===== src/rtl/apb_slave_regfile.sv =====
`default_nettype none
// ============================================================================
// Module   : apb_slave_regfile
// Brief    : APB4 completer, byte-strobed register file with wait states and
//            PSLVERR. Define APB_SLAVE_REGFILE_RO_ID_EN for a read-only ID word 0.
// Revision : 1.0 - initial release
// ============================================================================
module apb_slave_regfile #(
    parameter int          DATA_WIDTH  = 32,
    parameter int          ADDR_WIDTH  = 32,
    parameter int          DEPTH       = 16,
    parameter int          WAIT_STATES = 0,
    parameter logic [31:0] ID_VALUE    = 32'hA9B0_0001
) (
    input  logic                    PCLK,
    input  logic                    PRESETn,
    input  logic                    PSEL,
    input  logic                    PENABLE,
    input  logic                    PWRITE,
    input  logic [ADDR_WIDTH-1:0]   PADDR,
    input  logic [DATA_WIDTH-1:0]   PWDATA,
    input  logic [DATA_WIDTH/8-1:0] PSTRB,
    output logic                    PREADY,
    output logic [DATA_WIDTH-1:0]   PRDATA,
    output logic                    PSLVERR
);

    localparam int                    c_LANES    = DATA_WIDTH / 8;
    localparam int                    c_OFF_W    = $clog2(c_LANES);
    localparam int                    c_IDX_W    = $clog2(DEPTH);
    localparam int                    c_HI_LSB   = c_IDX_W + c_OFF_W;
    localparam logic [ADDR_WIDTH-1:0] c_OFF_MASK = ADDR_WIDTH'((1 << c_OFF_W) - 1);
    localparam logic [3:0]            c_WAIT     = 4'(WAIT_STATES);

    typedef enum logic [0:0] {
        ST_IDLE   = 1'b0,
        ST_ACCESS = 1'b1
    } state_t;

    state_t                  r_state;
    state_t                  w_state_nxt;
    logic [3:0]              r_cnt;
    logic [3:0]              w_cnt_nxt;
    logic                    w_complete;
    logic [c_IDX_W-1:0]      w_idx;
    logic                    w_misaligned;
    logic                    w_out_of_range;
    logic                    w_ro_hit;
    logic                    w_err;
    logic                    w_wr_en;
    logic [DATA_WIDTH-1:0]   w_words [DEPTH];

    // ------------------------------------------------------------------------
    // Transfer FSM
    // ------------------------------------------------------------------------
    always_ff @(posedge PCLK or negedge PRESETn) begin
        if (!PRESETn) begin
            r_state <= ST_IDLE;
            r_cnt   <= '0;
        end else begin
            r_state <= w_state_nxt;
            r_cnt   <= w_cnt_nxt;
        end
    end

    always_comb begin
        w_state_nxt = r_state;
        w_cnt_nxt   = r_cnt;
        w_complete  = 1'b0;
        case (r_state)
            ST_IDLE: begin
                if (PSEL && !PENABLE) begin
                    w_state_nxt = ST_ACCESS;
                    w_cnt_nxt   = c_WAIT;
                end
            end
            ST_ACCESS: begin
                if (!PSEL) begin
                    // Requester dropped the transfer: no write, no response.
                    w_state_nxt = ST_IDLE;
                    w_cnt_nxt   = '0;
                end else if (!PENABLE) begin
                    // A fresh setup phase restarts the latency count.
                    w_cnt_nxt   = c_WAIT;
                end else if (r_cnt != 4'd0) begin
                    w_cnt_nxt   = r_cnt - 4'd1;
                end else begin
                    w_complete  = 1'b1;
                    w_state_nxt = ST_IDLE;
                end
            end
            default: begin
                w_state_nxt = ST_IDLE;
                w_cnt_nxt   = '0;
            end
        endcase
    end

    // ------------------------------------------------------------------------
    // Address decode and error detection
    // ------------------------------------------------------------------------
    assign w_idx          = PADDR[c_HI_LSB-1:c_OFF_W];
    assign w_misaligned   = (PADDR & c_OFF_MASK) != '0;
    assign w_out_of_range = (PADDR >> c_HI_LSB) != '0;

`ifdef APB_SLAVE_REGFILE_RO_ID_EN
    assign w_ro_hit = PWRITE && (w_idx == '0);
`else
    assign w_ro_hit = 1'b0;
`endif

    assign w_err   = w_misaligned || w_out_of_range || w_ro_hit;
    assign w_wr_en = w_complete && PWRITE && !w_err;

    // ------------------------------------------------------------------------
    // Storage
    // ------------------------------------------------------------------------
`ifdef APB_SLAVE_REGFILE_RO_ID_EN
    localparam int c_FIRST_RW = 1;
    assign w_words[0] = ID_VALUE[DATA_WIDTH-1:0];
`else
    localparam int c_FIRST_RW = 0;
    logic [31:0] w_unused_id;
    assign w_unused_id = ID_VALUE;
`endif

    for (genvar gi = c_FIRST_RW; gi < DEPTH; gi++) begin : g_word
        logic [DATA_WIDTH-1:0] r_word;

        always_ff @(posedge PCLK or negedge PRESETn) begin
            if (!PRESETn) begin
                r_word <= '0;
            end else if (w_wr_en && (w_idx == c_IDX_W'(gi))) begin
                for (int b = 0; b < c_LANES; b++) begin
                    if (PSTRB[b]) begin
                        r_word[8*b +: 8] <= PWDATA[8*b +: 8];
                    end
                end
            end
        end

        assign w_words[gi] = r_word;
    end

    // ------------------------------------------------------------------------
    // Response: everything is zero outside the completion cycle
    // ------------------------------------------------------------------------
    assign PREADY  = w_complete;
    assign PSLVERR = w_complete && w_err;
    assign PRDATA  = (w_complete && !PWRITE && !w_err) ? w_words[w_idx] : '0;

endmodule
`default_nettype wire


===== config.mk =====
export PLATFORM = asap7
export DESIGN_NAME = apb_slave_regfile
export DESIGN_NICKNAME = d
export VERILOG_FILES = /design/src/rtl/apb_slave_regfile.sv
export SDC_FILE = /design/constraint.sdc
export NUM_CORES = 1
export LEC_CHECK = 0
export BUFFER_PORTS_ARGS = -buffer_cell BUFx2_ASAP7_75t_R
export CAP_MARGIN = 10
export CELL_PAD_IN_SITES_DETAIL_PLACEMENT = 1
export CELL_PAD_IN_SITES_GLOBAL_PLACEMENT = 2
export CORE_MARGIN = 0.75
export CORE_UTILIZATION = 30
export CORNER = WC
export CTS_CLUSTER_SIZE = 10
export DETAILED_ROUTE_END_ITERATION = 6
export GPL_TIMING_DRIVEN = 0
export PLACE_DENSITY_LB_ADDON = 0.1
export SYNTH_ARGS = -nofsm -noshare
export SYNTH_HDL_FRONTEND = slang
export SYNTH_SLANG_ARGS = --single-unit

===== constraint.sdc =====
# times in ps, capacitances in fF
create_clock -name PCLK -period 1320 [get_ports PCLK]
set_input_delay 0 -clock PCLK [delete_from_list [all_inputs] [get_ports PCLK]]
set_output_delay 0 -clock PCLK [all_outputs]
set_load 2 [all_outputs]

==> run_results.csv, run 1 <==
group,metric,value,unit
logic_synthesis,seq_area_frac_synth,0.4608,
global_route,grt_overflow,0,
logic_synthesis,postSynthAreaPerCell,0.1341,um2
worst_setup_path,worstSetupStartpoint,"r_state",
clocking,clkTransAtPathRegs,19,ps
clocking,cts.path.max_buffers,3,
run_status,status,"finished, final reports clean",
sta,slew_headroom,0.4252,
power_and_ir_drop,ir_worst_vdd,1.005,mV
hold_path,min_path_type,"in2reg",
worst_setup_path,critPathKind,"reg2out",
worst_setup_path,crit_required,1320,ps
place,place_inst,4146,
clocking,htreeDepth,2,
logic_synthesis,ys_ff_latch,517,
sta,fmax,1.359,GHz
power_and_ir_drop,power.leakage,5673,nW
clocking,numClockSinks,517,
clocking,numCtsBuffers,57,
power_and_ir_drop,p_total,667.9,uW
power_and_ir_drop,power_frac_clock,0.574,
logic_synthesis,synth_ff_type,"DFFASRHQNx1",
worst_setup_path,cp_max_fo,10,
detailed_routing,first_pass_iters,6,
clocking,insertion_delay,156,ps
final_layout,nets,4140,
floorplanning,dieArea,0.001533,mm2
detailed_routing,drt-total-wl,14630,um
worst_setup_path,path_cells,"INVx1, NAND3x2, INVx2, BUFx6f, AND3x4, BUFx3, AND4x1, BUFx2",
worst_setup_path,slowest_stage,"DFFASRHQNx1",
detailed_routing,vias,33140,
logic_synthesis,synth_commonest_cells,"525 x INVx1, 517 x DFFASRHQNx1, 505 x OA21x2",
hold_path,hold_start,"PWDATA[30]",
worst_setup_path,ff2ff_path_depth,10,
clocking,cts_root_buf,"BUFx8",
worst_setup_path,r2r_start,"r_state",
clocking,cts_tree,"done",
final_layout,stdcell_count,4417,
detailed_routing,drt-m2-wl,6323,um
detailed_routing,wl_m4,852,um
global_route,grt_max_degree,68,
global_route,grt_pass1_wl,20050,um
place,gp_congestion,0.5840,
detailed_routing,vias_per_cell,7.502,
logic_synthesis,synth.top_cell.area_share,0.4608,
power_and_ir_drop,internal-power,458.6,uW
place,dp_hpwl,11480,um
final_layout,syn2layout_area_growth,18.29,%
logic_synthesis,ys_warn_count,1,
worst_setup_path,slowest_delay,118,ps
detailed_routing,drc,0,
detailed_routing,drt_iter0_drc,707,
detailed_routing,wl_per_cell,3.312,um
sta,rsz0062_at_grt,"false",
floorplanning,die_y,39.15,um
sta,max_slew.worst_pin.slew,184.0,ps
power_and_ir_drop,swShare,0.3049,
logic_synthesis,synth_cell_types,30,
floorplanning,die_w,39.15,um
logic_synthesis,yosysTopAreaCell,"DFFASRHQNx1",
sta,fin_crit_sh,0.5577,
global_route,grt_usage,0.1121,
final_layout,finish.utilization,0.3562,
logic_synthesis,synth.area.top_cells,"DFFASRHQNx1 46%, OA21x2 12%, OR3x1 8.4%",
hold_path,whs_path_depth,6,
detailed_routing,dr_wl_m3,7203,um
final_layout,drive_gt1_frac,0.3817,
clocking,hold_buffers,210,
place,port_buffers,102,
worst_setup_path,cp_num_cells,8,
sta,final-max-slew-violation-count,0,
power_and_ir_drop,p_per_area,1328,mW/mm2
worst_setup_path,path_buf_inv,5,
worst_setup_path,cp.arrival,736,ps
power_and_ir_drop,pwr-share-comb,0.131,
worst_setup_path,start_kind,"flip-flop",
sta,post-route-min-period,736.1,ps
sta,hold_ws,10.39,ps
sta,fin_skew,16.73,ps
logic_synthesis,postSynthCellCount,3172,
worst_setup_path,cp_top_family,"buffers and inverters",
sta,final_hold_viol_count,0,
power_and_ir_drop,pwr-share-seq,0.296,
sta,setup_viol,0,
floorplanning,core-area,0.001413,mm2
logic_synthesis,async_flop_share,1.000,
global_route,grt_pass1_vias,28420,
final_layout,diodes,0,
clocking,post-cts-setup-buffers,0,
logic_synthesis,syn_area,425.3,um2
worst_setup_path,crit_path_end_kind,"primary output",
detailed_routing,ant_nets,0,
run,cap_violations,0,
logic_synthesis,synth_most_common_cell,"INVx1",
floorplanning,rows,139,
floorplanning,start_util,0.3011,
power_and_ir_drop,power_switching,203.7,uW
floorplanning,ios,107,
## cell families (layout without fill, tap and decap cells)
logic type	after synthesis	count (layout)	share of synthesized area
and+or+nand+nor	923	923	0.2031
buffers and inverters	797	1178	0.1042
AOI/OAI and AO/OA	934	934	0.2318
other	1	517	0.0001028
DFF	517	517	0.4608
## area by class of cell
type	instances	area, um2
repair buffers	320	26.52
clock buffers	60	18.40
well taps	348	10.15
fillers	8507	909.4
plain buffers	271	21.29
multi-input cells	1857	185.0
clock inverters	1	0.1458
flip-flops and latches	517	196.0
tie cells	517	22.61
inverters	526	23.02
## final timing paths
check                                   endpoint  slack (ps)
max                                   PRDATA[22]         584
min                         g_word[1].r_word[30]          10
max reg2reg                 g_word[3].r_word[11]         688
min reg2reg                g_word[12].r_word[30]         106
max in group asynchronous   g_word[1].r_word[14]        1051
min in group asynchronous  g_word[12].r_word[28]          31
## routing by layer
layer | vias up | track usage | part of all wire
M1 | 11940 | - | -
M2 | 19750 | 0.2778 | 0.43
M3 | 1269 | 0.2328 | 0.49
M4 | 164 | 0.01926 | 0.058
M5 | 6 | 0.01553 | 0.017
M6 | 0 | 0 | 0.00014
M7 | - | 0 | 0
## power by group through the flow
stage	Combinational, mW	Clock [mW]	Sequential (mW)
2_1_floorplan	0.0493	0	0.202
3_3_place_gp	0.0776	0	0.201
3_5_place_dp	0.0805	0	0.202
4_1_cts	0.0869	0.390	0.197
5_1_grt	0.0919	0.404	0.197
6_report	0.0872	0.383	0.198
## metrics by stage
step           TNS [ps]  setup WS (ps)  area (um2)
2_1_floorplan         0          856.1       447.9
3_3_place_gp    -233157         -553.5       465.5
3_5_place_dp          0          748.3       469.1
4_1_cts               0          577.2       503.1
5_1_grt               0          552.1       503.1
6_report              0          583.9       503.1
## registers in the layout (all words and copies together), names as in the netlist
name,count
r_state,1
r_cnt,4
g_word.r_word,512
## placed cells by master, fill, tap and decap left out, types with 2 or more instances in the layout
master / synthesis / layout
INVx1: 525 / 525
NOR2x1: 9 / 9
OA211x2: 257 / 257
BUFx3: 66 / 66
AOI21x1: 2 / 2
TIEHIx1: 1 / 517
BUFx16f: 0 / 54
OR2x2: 33 / 33
BUFx4f: 2 / 2
NAND2x1: 274 / 274
BUFx8: 0 / 7
BUFx2: 198 / 507
OR3x1: 408 / 408
AND5x1: 4 / 4
BUFx6f: 4 / 5
AO21x2: 8 / 8
OA21x2: 505 / 505
AND4x1: 55 / 55
OR4x1: 58 / 58
BUFx24: 0 / 8
AO21x1: 130 / 130
DFFASRHQNx1: 517 / 517
AND2x2: 5 / 5
NOR2x2: 38 / 38
OA33x2: 32 / 32
NAND2x2: 18 / 18
NAND3x2: 2 / 2
AND3x1: 16 / 16
## worst register-to-register path: stages (launching register included)
cell and delay, ps:
DFFASRHQNx1 118, INVx1 88, NAND3x2 72, INVx2 35
BUFx3 52, AND4x1 66, BUFx3 49, AND3x1 44
BUFx2 28, AO21x2 21, BUFx2 25
(Power assumes the default switching activity.)
==> run 2, diff against run 1 <==
clock period = 730 ps   (was 1320 ps; I/O delays follow)
==> run 2 against run 1 <==
Effect of this change:
- cell count barely moved
- clock skew is 0.27 ps higher
- largest cell class unchanged
- flip-flop and latch count did not move
- critical path type unchanged
- utilization is essentially flat
- clock-buffer cell count unchanged
- largest power group unchanged
==> run_results.csv, run 2 (same netlist as run 1, synthesis figures left out) <==
group,metric,value,unit
floorplanning,start_util,0.3011,
sta,tns,0,ps
power_and_ir_drop,pwr-share-comb,0.129,
sta,fin_skew,17.00,ps
power_and_ir_drop,power_frac_clock,0.575,
place,post-place-ws,158.3,ps
sta,max_slew.worst_pin.slew,183.4,ps
clocking,clkTransAtPathRegs,19,ps
clocking,numClockSinks,517,
power_and_ir_drop,power_switching,367.7,uW
place,place_inst,4146,
clocking,cts_tree,"done",
worst_setup_path,r2r_start,"r_cnt[0]",
sta,setup_ws,30.51,ps
final_layout,syn2layout_area_growth,18.34,%
sta,setup_viol,0,
worst_setup_path,r2r_slack,135,ps
final_layout,reg_top3,"g_word.r_word (512), r_cnt (4), r_state (1)",
place,port_buffers,102,
run,cap_violations,0,
sta,rsz0062_at_grt,"false",
floorplanning,die_w,39.15,um
power_and_ir_drop,p_per_area,2389,mW/mm2
final_layout,largest_reg_flops,512,
worst_setup_path,r2r-end,"g_word[3].r_word[11]",
floorplanning,rows,139,
final_layout,final_common_cell,"INVx1",
clocking,numCtsBuffers,57,
detailed_routing,dr_wl_m3,7206,um
sta,hold_ws,9.797,ps
clocking,cts.path.max_buffers,3,
sta,final_hold_viol_count,0,
detailed_routing,wl_m4,822,um
place,dp_hpwl,11480,um
power_and_ir_drop,p_total,1.203,mW
power_and_ir_drop,power.leakage,5678,nW
hold_path,min_path_type,"in2reg",
final_layout,diodes,0,
sta,fmax,1.430,GHz
worst_setup_path,crit_path_end_kind,"primary output",
global_route,grt_pass1_vias,28420,
power_and_ir_drop,internal-power,829.3,uW
hold_path,hold-path-endpoint,"g_word[1].r_word[30]",
worst_setup_path,cp_max_fo,10,
floorplanning,ios,107,
detailed_routing,drt_iter0_drc,697,
detailed_routing,first_pass_iters,4,
detailed_routing,drt-m2-wl,6348,um
worst_setup_path,crit_required,730,ps
worst_setup_path,critPathKind,"reg2out",
sta,post-route-min-period,699.5,ps
global_route,grt_max_degree,68,
detailed_routing,topRoutingLayerUsed,"M6",
hold_path,hold_start,"PWDATA[30]",
detailed_routing,drt-total-wl,14630,um
final_layout,fin_area,503.3,um2
sta,slew_headroom,0.4268,
global_route,grt_pass1_wl,20050,um
detailed_routing,ant_nets,0,
worst_setup_path,cp.arrival,699,ps
final_layout,nets,4143,
global_route,grt_overflow,0,
power_and_ir_drop,pwr-share-seq,0.296,
place,postPlaceCellArea,469.1,um2
final_layout,stdcell_count,4420,
clocking,htreeDepth,2,
sta,final-max-slew-violation-count,0,
floorplanning,dieArea,0.001533,mm2
clocking,insertion_delay,155,ps
final_layout,finish.utilization,0.3563,
place,gp_congestion,0.5840,
detailed_routing,vias,33150,
global_route,grt_usage,0.1121,
final_layout,most-common-layout-cells,"524 x INVx1, 517 x DFFASRHQNx1, 517 x TIEHIx1",
detailed_routing,drc,0,
floorplanning,core-area,0.001413,mm2
power_and_ir_drop,ir_worst_vdd,1.812,mV
clocking,cts_root_buf,"BUFx8",
run_status,status,"finished, final reports clean",
floorplanning,die_y,39.15,um
final_layout,top_register,"g_word.r_word",
hold_path,whs_path_depth,6,
worst_setup_path,ff2ff_path_depth,11,
worst_setup_path,start_kind,"flip-flop",
detailed_routing,wl_per_cell,3.309,um
power_and_ir_drop,swShare,0.3057,
sta,fin_crit_sh,0.9582,
detailed_routing,vias_per_cell,7.500,
final_layout,drive_gt1_frac,0.3824,
## run 2: cell types whose count changed in the layout (fill, tap and decap cells not counted)
cell   delta
BUFx2     +3
INVx1     -1
INVx2     +1
## run 2: power by group through the flow
stage	clock network (mW)	registers, mW	logic, mW
CTS	0.704	0.356	0.154
floorplan	0	0.364	0.0861
detailed placement	0	0.364	0.142
global placement	0	0.364	0.137
finish	0.692	0.356	0.155
global route	0.730	0.356	0.163
## run 2: critical path, cell delays in order, from the launching register on
cell	delay [ps]
DFFASRHQNx1	103
AND4x1	58
BUFx6f	36
NAND3x2	40
INVx2	27
BUFx6f	37
AND3x4	51
BUFx3	49
AND4x1	77
BUFx2	47
## run 2: layout make-up
class,count,area [um2]
Tap cell,348,10.15
Tie cell,517,22.61
Clock buffer,60,18.40
Buffer,271,21.29
Multi-Input combinational cell,1857,185.0
Sequential cell,517,196.0
Inverter,526,23.04
Fill cell,8515,909.2
Clock inverter,1,0.1458
Timing Repair Buffer,323,26.74
## run 2: routing by layer
metal	global-route usage	up-vias
M1	-	11950
M2	0.2778	19770
M3	0.2329	1254
M4	0.01926	169
M5	0.01553	6
M6	0	0
M7	0	-
## run 2: worst max path at each step
stage                      endpoint  slack [ps]  cells past startpoint  startpoint
2_1_floorplan  g_word[4].r_word[16]         266                      9    r_cnt[0]
3_3_place_gp   g_word[0].r_word[11]       -1144                      1     PRESETn
3_5_place_dp   g_word[3].r_word[11]         158                      8     r_state
4_1_cts                  PRDATA[22]          16                      9    r_cnt[0]
5_1_grt                  PRDATA[17]           2                      9    r_cnt[0]
6_report                 PRDATA[19]          31                      9    r_cnt[0]
## run 2: repair_timing
item / CTS / global route
hold endpoints to repair: 802 / 0
hold buffers: 210 / 0
pin swaps: 0 / 0
setup endpoints to repair: 14 / 5
setup buffers: 0 / 3
==> run 3, diff against run 2 <==
ABC_AREA = 1   (was unset)
BUFFER_PORTS_ARGS = unset   (was -buffer_cell BUFx2_ASAP7_75t_R)
DONT_BUFFER_PORTS = 1   (was unset)
==> run 3 against run 2 <==
Effect of this change:
- sequential power about the same
- final area up 4.5%
- maximum frequency grew 5.1%
- non-clock buffer count down 56
==> run_results.csv, run 3 <==
group,metric,value,unit
run_status,status,"finished, final reports clean",
place,gp_congestion,0.5737,
final_layout,reg_top3,"g_word.r_word (512), r_cnt (4), r_state (1)",
global_route,grt_overflow,0,
run,cap_violations,0,
detailed_routing,drc,0,
logic_synthesis,syn_area,450.2,um2
final_layout,final_common_cell,"OAI21x1",
logic_synthesis,ys_ff_latch,517,
place,dp_hpwl,11490,um
sta,final-max-slew-violation-count,0,
worst_setup_path,start_kind,"flip-flop",
worst_setup_path,crit_path_end_kind,"primary output",
sta,setup_ws,64.45,ps
worst_setup_path,cp.arrival,666,ps
clocking,cts_root_buf,"BUFx8",
logic_synthesis,synth_ff_type,"DFFASRHQNx1",
floorplanning,die_y,40.24,um
floorplanning,die_w,40.24,um
place,post-place-ws,141.0,ps
worst_setup_path,crit_required,730,ps
power_and_ir_drop,power.leakage,5762,nW
floorplanning,start_util,0.3011,
final_layout,largest_reg_flops,512,
detailed_routing,drt-total-wl,16390,um
power_and_ir_drop,ir_worst_vdd,1.562,mV
sta,rsz0062_at_grt,"false",
hold_path,min_path_type,"in2reg",
sta,tns,0,ps
floorplanning,dieArea,0.001619,mm2
place,port_buffers,0,
logic_synthesis,postSynthAreaPerCell,0.1519,um2
detailed_routing,drt_iter0_drc,418,
power_and_ir_drop,p_per_area,2259,mW/mm2
global_route,grt_pass1_wl,22330,um
sta,setup_viol,0,
sta,hold_ws,13.62,ps
power_and_ir_drop,p_total,1.189,mW
sta,fmax,1.503,GHz
final_layout,stdcell_count,4205,
worst_setup_path,crit_top_cell,"BUFx2",
clocking,numClockSinks,517,
final_layout,drive_gt1_frac,0.1942,
clocking,numCtsBuffers,57,
global_route,grt_usage,0.1202,
detailed_routing,vias,33550,
global_route,grt_pass1_vias,30420,
final_layout,syn2layout_area_growth,16.89,%
floorplanning,core-area,0.001495,mm2
clocking,insertion_delay,150,ps
worst_setup_path,cp_max_fo,10,
worst_setup_path,slowest_delay,103,ps
logic_synthesis,synth_most_common_cell,"OAI21x1",
sta,final_hold_viol_count,0,
logic_synthesis,yosysTopAreaCell,"DFFASRHQNx1",
floorplanning,rows,143,
clocking,htreeDepth,2,
sta,fin_crit_sh,0.9117,
final_layout,nets,3921,
global_route,grt_max_degree,160,
final_layout,diodes,0,
logic_synthesis,ys_warn_count,1,
logic_synthesis,postSynthCellCount,2963,
logic_synthesis,synth.top_cell.area_share,0.4353,
clocking,cts_tree,"done",
detailed_routing,wl_per_cell,3.897,um
worst_setup_path,critPathKind,"reg2out",
clocking,clkTransAtPathRegs,17,ps
final_layout,most-common-layout-cells,"1153 x OAI21x1, 534 x INVx1, 517 x DFFASRHQNx1, 517 x TIEHIx1, 457 x BUFx2",
sta,fin_skew,13.02,ps
final_layout,top_register,"g_word.r_word",
clocking,cts.path.max_buffers,3,
sta,slew_headroom,0.08343,
place,place_inst,3841,
sta,max_slew.worst_pin.slew,293.3,ps
logic_synthesis,synth.area.top_cells,"DFFASRHQNx1 44%, OAI21x1 30%, AO22x1 7.5%",
detailed_routing,vias_per_cell,7.979,
floorplanning,ios,107,
logic_synthesis,seq_area_frac_synth,0.4353,
sta,post-route-min-period,665.6,ps
worst_setup_path,slowest_stage,"AND3x1",
detailed_routing,first_pass_iters,4,
logic_synthesis,synth_commonest_cells,"1153 x OAI21x1, 534 x INVx1, 517 x DFFASRHQNx1",
worst_setup_path,path_cells,"INVx2, NAND2x2, BUFx2, NOR2x1, AND2x2, AND3x1, BUFx2, OA21x2",
logic_synthesis,synth_cell_types,31,
logic_synthesis,async_flop_share,1.000,
detailed_routing,ant_nets,0,
run 3: cell types whose count changed in the layout (fill, tap and decap cells not counted), moves of 37 or more:
cell,delta
OA211x2,-256
OR4x1,-58
NAND2x1,-204
OR3x1,-408
NAND3x2,+58
OAI21x1,+1153
AO22x1,+256
BUFx2,-53
NOR2x2,-37
BUFx3,-45
OA21x2,-470
AND4x1,-55
AO21x1,-127
run 3: what timing repair did:
action,in CTS,in global routing
setup buffers,0,0
hold endpoints to repair,766,5
hold buffers,302,1
run 3: cells by family after synthesis:
group | synth area share
compound gates | 0.3827
buf+inv | 0.1064
flops | 0.4353
simple gates | 0.07546
other cells | 0.00009716
run 3: path summary, 6_finish.rpt:
| path | from | end | slack, ps | cells past startpoint |
|---|---|---|---|---|
| worst max-delay path | r_state | PRDATA[9] | 64 | 8 |
| worst min-delay path | PWDATA[8] | g_word[10].r_word[8] | 14 | 6 |
| worst max register to register | r_cnt[0] | g_word[2].r_word[14] | 94 | 11 |
| worst min register to register | g_word[6].r_word[11] | g_word[6].r_word[11] | 93 | 3 |
| max in group asynchronous | PRESETn | g_word[5].r_word[21] | 278 | 11 |
| min in group asynchronous | PRESETn | g_word[4].r_word[2] | 30 | 8 |
run 3: layer usage:
metal / part of all wire / vias up / global-route usage / wire length, um
M1: - / 11080 / - / -
M2: 0.40 / 20590 / 0.2849 / 6629
M3: 0.50 / 1644 / 0.2546 / 8250
M4: 0.068 / 236 / 0.02453 / 1119
M5: 0.024 / 2 / 0.01935 / 389
M6: 0 / 2 / 0 / 0
M7: 0 / - / 0 / 0
run 3: area by class of cell:
class	count	area (um2)
buffer	228	23.08
clock buffer	58	17.76
fill	8273	968.7
inverter	559	24.82
multi-input combinational	1658	206.3
sequential	517	196.0
tap	358	10.44
tie	517	22.61
timing repair buffer	310	25.25
run 3: stage by stage:
step	utilization	cell area, um2
2_1_floorplan	-	472.8
3_3_place_gp	0.3232	483.2
3_5_place_dp	0.3244	484.9
4_1_cts	0.3511	524.8
5_1_grt	0.3520	526.2
6_report	0.3520	526.2
run 3: power by group:
part	total (mW)	leakage [nW]	internal [mW]	switching (mW)
logic	0.157	4450	0.0378	0.115
registers	0.358	925	0.357	0.000869
clock network	0.673	388	0.406	0.267
run 3: critical path, delay by kind of cell, from the launching register on:
family / cells / cell delay [ps]
buffers and inverters: 3 / 159
and+or+nand+nor: 4 / 190
DFF: 1 / 90
AOI/OAI and AO/OA: 1 / 60
